===== config.mk =====
export PLATFORM = ihp-sg13g2
export DESIGN_NAME = apb_master
export DESIGN_NICKNAME = d
export VERILOG_FILES = /design/src/rtl/apb_master.sv
export SDC_FILE = /design/constraint.sdc
export NUM_CORES = 1
export LEC_CHECK = 0
export BUFFER_PORTS_ARGS = -buffer_cell sg13g2_buf_2
export CORE_UTILIZATION = 30
export DETAILED_ROUTE_END_ITERATION = 10
export PLACE_DENSITY = 0.58
export SYNTH_ARGS = -nofsm -noshare
export SYNTH_HDL_FRONTEND = slang
export SYNTH_SLANG_ARGS = --single-unit
export TNS_END_PERCENT = 10

===== constraint.sdc =====
create_clock -name sys_clk -period 2.1 [get_ports sys_clk]
set_input_delay 0.315 -clock sys_clk [delete_from_list [all_inputs] [get_ports sys_clk]]
set_output_delay 0.315 -clock sys_clk [all_outputs]
set_load 0.02 [all_outputs]

===== src/rtl/apb_master.sv =====
// Single-outstanding APB master: IDLE -> SETUP -> ACCESS -> RESP, all outputs decoded from flops.
// Optional ACCESS-phase timeout enabled by defining APB_MASTER_TIMEOUT_EN (limit = TIMEOUT_CYCLES).
module apb_master #(
   parameter int unsigned TIMEOUT_CYCLES = 16
) (
   input  logic        sys_clk,
   input  logic        sys_rst_n,
   input  logic        cmd_valid,
   output logic        cmd_ready,
   input  logic        cmd_write,
   input  logic [31:0] cmd_addr,
   input  logic [31:0] cmd_wdata,
   input  logic [3:0]  cmd_strb,
   output logic        rsp_valid,
   output logic [31:0] rsp_rdata,
   output logic        rsp_err,
   output logic        tim_psel,
   output logic        tim_penable,
   output logic        tim_pwrite,
   output logic [31:0] tim_paddr,
   output logic [31:0] tim_pwdata,
   output logic [3:0]  tim_pstrb,
   input  logic [31:0] tim_prdata,
   input  logic        tim_pready,
   input  logic        tim_pslverr
);

   typedef enum logic [1:0] {
      IDLE   = 2'd0,
      SETUP  = 2'd1,
      ACCESS = 2'd2,
      RESP   = 2'd3
   } state_t;

   state_t      state_q, state_d;
   logic        pwrite_q, pwrite_d;
   logic [31:0] paddr_q, paddr_d;
   logic [31:0] pwdata_q, pwdata_d;
   logic [3:0]  pstrb_q, pstrb_d;
   logic [31:0] rsp_rdata_q, rsp_rdata_d;
   logic        rsp_err_q, rsp_err_d;

`ifdef APB_MASTER_TIMEOUT_EN
   localparam int unsigned CW = $clog2(TIMEOUT_CYCLES + 1);
   logic [CW-1:0] tcnt_q, tcnt_d;
`else
   logic unused_timeout_cfg;
   assign unused_timeout_cfg = (TIMEOUT_CYCLES != 0);
`endif

   // NOTE: every *_d gets a default first so no path through the case can infer a latch.
   always_comb begin
      state_d     = state_q;
      pwrite_d    = pwrite_q;
      paddr_d     = paddr_q;
      pwdata_d    = pwdata_q;
      pstrb_d     = pstrb_q;
      rsp_rdata_d = rsp_rdata_q;
      rsp_err_d   = rsp_err_q;
`ifdef APB_MASTER_TIMEOUT_EN
      tcnt_d      = tcnt_q;
`endif
      unique case (state_q)
         IDLE: begin
            if (cmd_valid) begin
               if (cmd_addr[1:0] != 2'b00) begin
                  // Misaligned: answer with an error and never touch the bus.
                  rsp_err_d   = 1'b1;
                  rsp_rdata_d = '0;
                  state_d     = RESP;
               end else begin
                  pwrite_d = cmd_write;
                  paddr_d  = cmd_addr;
                  pwdata_d = cmd_wdata;
                  pstrb_d  = cmd_write ? cmd_strb : 4'h0;
                  state_d  = SETUP;
               end
            end
         end
         SETUP: begin
            state_d = ACCESS;
`ifdef APB_MASTER_TIMEOUT_EN
            tcnt_d  = '0;
`endif
         end
         ACCESS: begin
            if (tim_pready) begin
               rsp_err_d   = tim_pslverr;
               rsp_rdata_d = pwrite_q ? 32'h0 : tim_prdata;
               state_d     = RESP;
            end
`ifdef APB_MASTER_TIMEOUT_EN
            // tcnt_q counts completed ACCESS cycles, so this is the last allowed one.
            else if (tcnt_q == CW'(TIMEOUT_CYCLES - 1)) begin
               rsp_err_d   = 1'b1;
               rsp_rdata_d = '0;
               state_d     = RESP;
            end else begin
               tcnt_d = tcnt_q + 1'b1;
            end
`endif
         end
         RESP: state_d = IDLE;
         default: state_d = IDLE;
      endcase
   end

   // NOTE: sequential state uses non-blocking assignments only, so every flop samples pre-edge values.
   always_ff @(posedge sys_clk or negedge sys_rst_n) begin
      if (!sys_rst_n) begin
         state_q     <= IDLE;
         pwrite_q    <= 1'b0;
         paddr_q     <= '0;
         pwdata_q    <= '0;
         pstrb_q     <= '0;
         rsp_rdata_q <= '0;
         rsp_err_q   <= 1'b0;
`ifdef APB_MASTER_TIMEOUT_EN
         tcnt_q      <= '0;
`endif
      end else begin
         state_q     <= state_d;
         pwrite_q    <= pwrite_d;
         paddr_q     <= paddr_d;
         pwdata_q    <= pwdata_d;
         pstrb_q     <= pstrb_d;
         rsp_rdata_q <= rsp_rdata_d;
         rsp_err_q   <= rsp_err_d;
`ifdef APB_MASTER_TIMEOUT_EN
         tcnt_q      <= tcnt_d;
`endif
      end
   end

   assign cmd_ready   = (state_q == IDLE);
   assign rsp_valid   = (state_q == RESP);
   assign tim_psel    = (state_q == SETUP) || (state_q == ACCESS);
   assign tim_penable = (state_q == ACCESS);
   assign tim_pwrite  = pwrite_q;
   assign tim_paddr   = paddr_q;
   assign tim_pwdata  = pwdata_q;
   assign tim_pstrb   = pstrb_q;
   assign rsp_rdata   = rsp_rdata_q;
   assign rsp_err     = rsp_err_q;

endmodule


==> metrics.md, run 1 <==
| Metric | Value |
|---|---|
| Status | finished with violations |
| Failing checks | max-fanout violations |
| Final Hold Viols | 0 |
| Clk pin slew, worst setup/hold paths | 0.03 ns |
| RSZ-0062 raised after global routing | no |
| Synth Cell Area | 7650 sq um |
| Clock power share | 21.8% |
| Cts repair resizes | 0 |
| Peak Freq | 0.756 GHz |
| Post-Syn Nets | 423 |
| Post-CTS setup buffers | 0 |
| CTS buffer count | 17 |
| Sw Ratio | 25.3% |
| Routed WL | 17700 um |
| Net switching power | 2.00 mW |
| Mapped Cells | 317 |
| Clock latency on the worst-skew pair | 0.30 ns |
| Filler Cells Inserted | 1486 |
| I/O pins | 212 |
| Setup crit end kind | flip-flop |
| Sequential area share after synthesis | 66.6% |
| Minimum clock period | 1.32 ns |
| Grt ovf | 0 |
| Most common cell after layout, fill and taps aside | buf_2 |
| HPWL Detailed | 14700 um |
| Layout cell share with drive strength beyond 1 | 41.1% |
| Final Cell Area | 10500 sq um |
| Largest net degree at the start of global routing | 17 |
| Synth area leader | dfrbpq_1 |
| Core area | 24700 sq um |
| Row cnt | 41 |
| Worst-case clock buffer depth | 2 |
| Vias post-DR | 3154 |
| Ranking of synthesized cells by area | dfrbpq_1, mux2_1, nand3_1 |
| Worst Skew | 0.0117 ns |
| Cell Pwr Density | 753 nW/um^2 |
| Chip width | 195 um |
| Vias/cell | 5.40 |
| Most frequent cells in the layout | buf_2, dfrbpq_1, mux2_1 |
| Port bufs | 211 |
| Final Max Tran Viols | 0 |
| Layout Area Growth over Synthesis | 37.5% |
| Crit path DAT | 1.51 ns |
| Combinational power share | 26.1% |
| Final WS setup | 0.777 ns |
| Die Ht | 195 um |
| Setup-failing EPs final | 0 |
| Post-Syn Area per Cell | 24.1 sq um |
| Register share of total power | 52.0% |
| Max-fanout violation count | 1 |
| Maximum vdd drop | 6.75 mV |
| Vias in the first global route | 3632 |
| Nets | 684 |
| Count of cell types in the netlist | 18 |
| Actual slew at the worst max-slew pin | 0.338 ns |
| DRC | 0 |
| Multi-input gate area | 2270 sq um |
| #FFs+latches synth | 104 |
| Cts hold-fix bufs | 0 |
| RePlAce Congestion | 0.581 |
| Die ar. | 37900 sq um |
| Tap cells | 0 |
| Antenna diode count | 0 |
| Total GRT Usage | 6.29% |
| Static Leak | 960 nW |
| Post-DP Area | 9730 sq um |
| Post-DR wirelength/cell | 30.4 um |
| CP Max Fanout | 8 |
| Detail Route Antenna Nets | 0 |
| 1st-iter DRT viols | 127 |
| CTS tree | built |
| CTS Root Cell | buf_8 |
| Crit share post-route | 63.0% |
| Htree depth | 4 |
| Data required time of the worst path | 2.29 ns |
| Setup TNS | 0 ns |
| Cell Int Power | 5.92 mW |
| CP Class | reg -> reg |
| Yosys top cell area share | 66.6% |
| Initial Util | 31.0% |
| First-pass GRT wire length | 26600 um |
| MaxCap Viol Count | 0 |
| Drt pass-1 iters | 4 |
| Crit path launch type | flip-flop |
| Post-Place Setup Slack | 0.709 ns |
| Max-Slew Margin vs Limit | 86.5% |
| Sequential Area | 5090 sq um |
| CTS Sinks | 104 |
| Yosys warning count | 1 |
| Hold WC Path Type | in -> reg |
| Initial antenna violation count | 0 |
## routing by layer
metal	GRT usage (%)	wire length [um]	share of wire, %
Metal2	15.1	9390	53
Metal3	10.5	8230	46
Metal4	0	109	0.61
Metal5	0	0	0
## flip-flops by register name (all words and copies together) (netlist names)
name,cells
rsp_rdata,32
state_q,2
tim_pwdata,32
tim_paddr,32
rsp_err,1
tim_pstrb,4
tim_pwrite,1
## Yosys cell counts, drive strengths merged
cell,count
buf,24
dfrbpq,104
inv,2
a21o,1
a22oi,1
nand2,32
nor2,6
nand3,33
and2,8
xor2,1
nand3b,1
mux2,68
nor3,1
a21oi,2
o21ai,33
## final timing paths
check,startpoint,to,slack (ns),cells after the start
setup / recovery,state_q[0],tim_paddr[8],0.78,6
max in group asynchronous,sys_rst_n,rsp_rdata[30],1.25,4
min in group asynchronous,sys_rst_n,tim_paddr[21],0.38,2
hold reg to reg,tim_paddr[0],tim_paddr[0],0.27,1
setup reg to reg,state_q[0],tim_paddr[8],0.78,6
hold / removal,tim_prdata[28],rsp_rdata[28],0.18,3
## cell type report
class / count / area share [%]
flip-flops and latches: 104 / 48.4
repair buffers: 266 / 22.4
clock inverters: 8 / 0.414
inverters: 2 / 0.103
multi-input cells: 187 / 21.6
clock buffers: 17 / 7.12
## worst max-delay path: stages (launching register included)
cell,delay [ns]
dfrbpq_1,0.18
buf_1,0.15
nor2_2,0.10
nand3_1,0.31
buf_4,0.18
buf_2,0.13
mux2_1,0.15
## power groups by stage
stage               sequential (mW)  clock (mW)  combinational [mW]
global route                   4.20        1.86                2.23
finish                         4.12        1.73                2.07
CTS                            4.14        1.77                2.11
detailed placement             4.15           0                2.11
floorplan                      4.54           0               0.732
global placement               4.15           0                2.09
## through the flow
| stage | total power [mW] | utilization [%] | cells | hold WS [ns] |
|---|---|---|---|---|
| finish | 7.92 | 42.6 | 584 | 0.182 |
| global route | 8.29 | 42.6 | 584 | 0.118 |
| CTS | 8.02 | 42.6 | 584 | 0.162 |
| detailed placement | 6.26 | 39.4 | 559 | 0.264 |
| global placement | 6.24 | 39.4 | 559 | 0.265 |
| floorplan | 5.27 | - | 317 | 0.318 |
## logic make-up after synthesis
logic type / share of synthesized area (%)
muxes: 16.1
and+or+nand+nor: 8.89
xor gates and xnor gates: 0.190
buffers and inverters: 3.72
AOI/OAI and AO/OA: 4.46
DFF: 66.6
Power figures use the tool's default switching activity.
==> run 2: changes to the inputs <==
PLACE_DENSITY = 0.6   (was 0.58)
clock period = 1.2 ns   (was 2.1 ns; I/O delays follow)
==> run 2 against run 1 <==
Compared with the run above: the flow still finishes with violations (max-fanout violations); non-clock buffer count grew 5; via count about the same; setup slack got worse by 0.67 ns; routed wire length grew 0.74%; die area did not move; sequential share of layout area down 0.24 points; clock power rose by 73%; global-route usage barely moved; critical path depth fell by 2; register-to-register slack got worse by 0.64 ns; largest power group unchanged.
==> metrics.md, run 2 (synthesized netlist as in run 1, its figures left out) <==
| Metric | Value |
|---|---|
| Setup-failing EPs final | 0 (unchanged) |
| Hold WC Path Type | in -> reg (unchanged) |
| Sequential Area | 5090 sq um (unchanged) |
| CTS Sinks | 104 (unchanged) |
| Worst Skew | 0.00314 ns (was 0.0117 ns) |
| Static Leak | 959 nW (was 960 nW) |
| Cts hold-fix bufs | 0 (unchanged) |
| Post-DP Area | 9780 sq um (was 9730 sq um) |
| Tap cells | 0 (unchanged) |
| Layout Area Growth over Synthesis | 38.2% (was 37.5%) |
| Die ar. | 37900 sq um (unchanged) |
| RR Endpoint | tim_paddr[3] (was tim_paddr[8]) |
| Antenna diode count | 0 (unchanged) |
| Minimum clock period | 1.10 ns |
| Reg2reg setup slack | 0.14 ns (was 0.78 ns) |
| Largest net degree at the start of global routing | 17 (unchanged) |
| I/O pins | 212 (unchanged) |
| Row cnt | 41 (unchanged) |
| Vias/cell | 5.36 (was 5.40) |
| Worst-case clock buffer depth | 2 (unchanged) |
| Initial Util | 31.0% (unchanged) |
| MaxCap Viol Count | 0 (unchanged) |
| HPWL Detailed | 14900 um (was 14700 um) |
| Most common cell after layout, fill and taps aside | buf_2 (unchanged) |
| Detail Route Antenna Nets | 0 (unchanged) |
| Crit path launch type | flip-flop (unchanged) |
| Setup TNS | 0 ns (unchanged) |
| Clk pin slew, worst setup/hold paths | 0.03 ns (about the same) |
| CTS buffer count | 17 (unchanged) |
| Htree depth | 4 (unchanged) |
| WHS Path Cells | 3 (unchanged) |
| Multi-input gate area | 2270 sq um (unchanged) |
| Worst r2r src | state_q[0] (unchanged) |
| Initial antenna violation count | 0 (unchanged) |
| Final Max Tran Viols | 0 (unchanged) |
| Actual slew at the worst max-slew pin | 0.325 ns (was 0.338 ns) |
| Clock latency on the worst-skew pair | 0.29 ns (was 0.30 ns) |
| RSZ-0062 raised after global routing | no (unchanged) |
| Cell Pwr Density | 1310 nW/um^2 (was 753 nW/um^2) |
| Final Hold Viols | 0 (unchanged) |
| R2R cell count | 6 (unchanged) |
| Core area | 24700 sq um (unchanged) |
| CTS Root Cell | buf_8 (unchanged) |
| Most frequent cells in the layout | buf_2, dfrbpq_1, mux2_1 (unchanged) |
| Routed WL | 17900 um (was 17700 um) |
| Final Cell Area | 10600 sq um (was 10500 sq um) |
| Chip width | 195 um (unchanged) |
| Total GRT Usage | 6.26% (was 6.29%) |
| DRC | 0 (unchanged) |
| Crit share post-route | 91.3% |
| Max-fanout violation count | 1 (unchanged) |
| CP endpoint | tim_penable (was tim_paddr[8]) |
| Vias post-DR | 3156 (was 3154) |
| CP Class | reg -> out (was reg -> reg) |
| Max-Slew Margin vs Limit | 87.1% (was 86.5%) |
| Crit path DAT | 0.92 ns (was 1.51 ns) |
| Drt pass-1 iters | 4 (unchanged) |
| Setup crit end kind | output port (was flip-flop) |
| Post-DR wirelength/cell | 30.3 um (was 30.4 um) |
| First-pass GRT wire length | 26500 um (was 26600 um) |
| Nets | 689 (was 684) |
| Vias in the first global route | 3605 (was 3632) |
| Critical path origin | state_q[1] (was state_q[0]) |
| Failing checks | max-fanout violations (unchanged) |
| Maximum vdd drop | 7.93 mV (was 6.75 mV) |
| Die Ht | 195 um (unchanged) |
| CP Max Fanout | 5 (was 8) |
| Status | finished with violations (unchanged) |
| Total Power | 13.9 mW (was 7.92 mW) |
| Filler Cells Inserted | 1481 (was 1486) |
| Grt ovf | 0 (unchanged) |
| Data required time of the worst path | 1.02 ns (was 2.29 ns) |
| Layout cell share with drive strength beyond 1 | 41.4% (was 41.1%) |
| CTS tree | built (unchanged) |
| 1st-iter DRT viols | 98 (was 127) |
| Port bufs | 211 (unchanged) |
| RePlAce Congestion | 0.567 (was 0.581) |
| Peak Freq | 0.913 GHz |
## run 2: cell count changes in the layout (fill, tap and decap cells not counted)
cell   previous run  this run
buf_4             4         3
buf_2           217       221
buf_1            45        46
buf_8             1         2
## run 2: area by class of cell
class / instances / share of cell area [%]
sequential: 104 / 48.2
clock inverter: 8 / 0.412
multi-input combinational: 187 / 21.5
inverter: 2 / 0.103
clock buffer: 17 / 7.09
timing repair buffer: 271 / 22.8
## run 2: how the worst min path moves through the flow
stage | start | endpoint | slack (ns)
after detailed placement | tim_paddr[1] | tim_paddr[1] | 0.26
after CTS | tim_prdata[2] | rsp_rdata[2] | 0.02
final | tim_prdata[9] | rsp_rdata[9] | 0.05
after global placement | tim_paddr[1] | tim_paddr[1] | 0.26
after global routing | tim_prdata[2] | rsp_rdata[2] | 0.02
after floorplan | sys_rst_n | rsp_err | 0.28
## run 2: worst max-delay path, cell delays in order (launching register included)
cell	delay, ns
dfrbpq_1	0.22
buf_1	0.13
inv_1	0.07
nor2_1	0.08
buf_2	0.12
## run 2: through the flow
| step | cells | hold slack, ns | util (%) | setup slack, ns |
|---|---|---|---|---|
| after CTS | 589 | 0.0237 | 42.8 | 0.0487 |
| after floorplan | 317 | 0.277 | - | 0.210 |
| after global placement | 563 | 0.263 | 39.6 | 0.111 |
| after detailed placement | 564 | 0.265 | 39.6 | 0.0820 |
| after global routing | 589 | 0.0182 | 42.8 | 0.00935 |
| final | 589 | 0.0465 | 42.8 | 0.105 |
## run 2: metal layers
layer / GRT usage, % / share of wire [%] / wire [um]
Metal2: 14.7 / 52 / 9370
Metal3: 10.7 / 47 / 8310
Metal4: 0 / 1.0 / 181
Metal5: 0 / 0 / 0
## run 2: timing repair
| action | 4_1_cts | 5_1_grt |
|---|---|---|
| gates resized for setup | 0 | 1 |
| setup endpoints to repair | 0 | 1 |
| setup buffers | 0 | 0 |
## run 2: power by group
part / internal, mW / total (mW) / switching, mW
logic: 1.67 / 3.70 / 2.03
clock network: 2.01 / 3.00 / 0.986
registers: 6.71 / 7.20 / 0.486
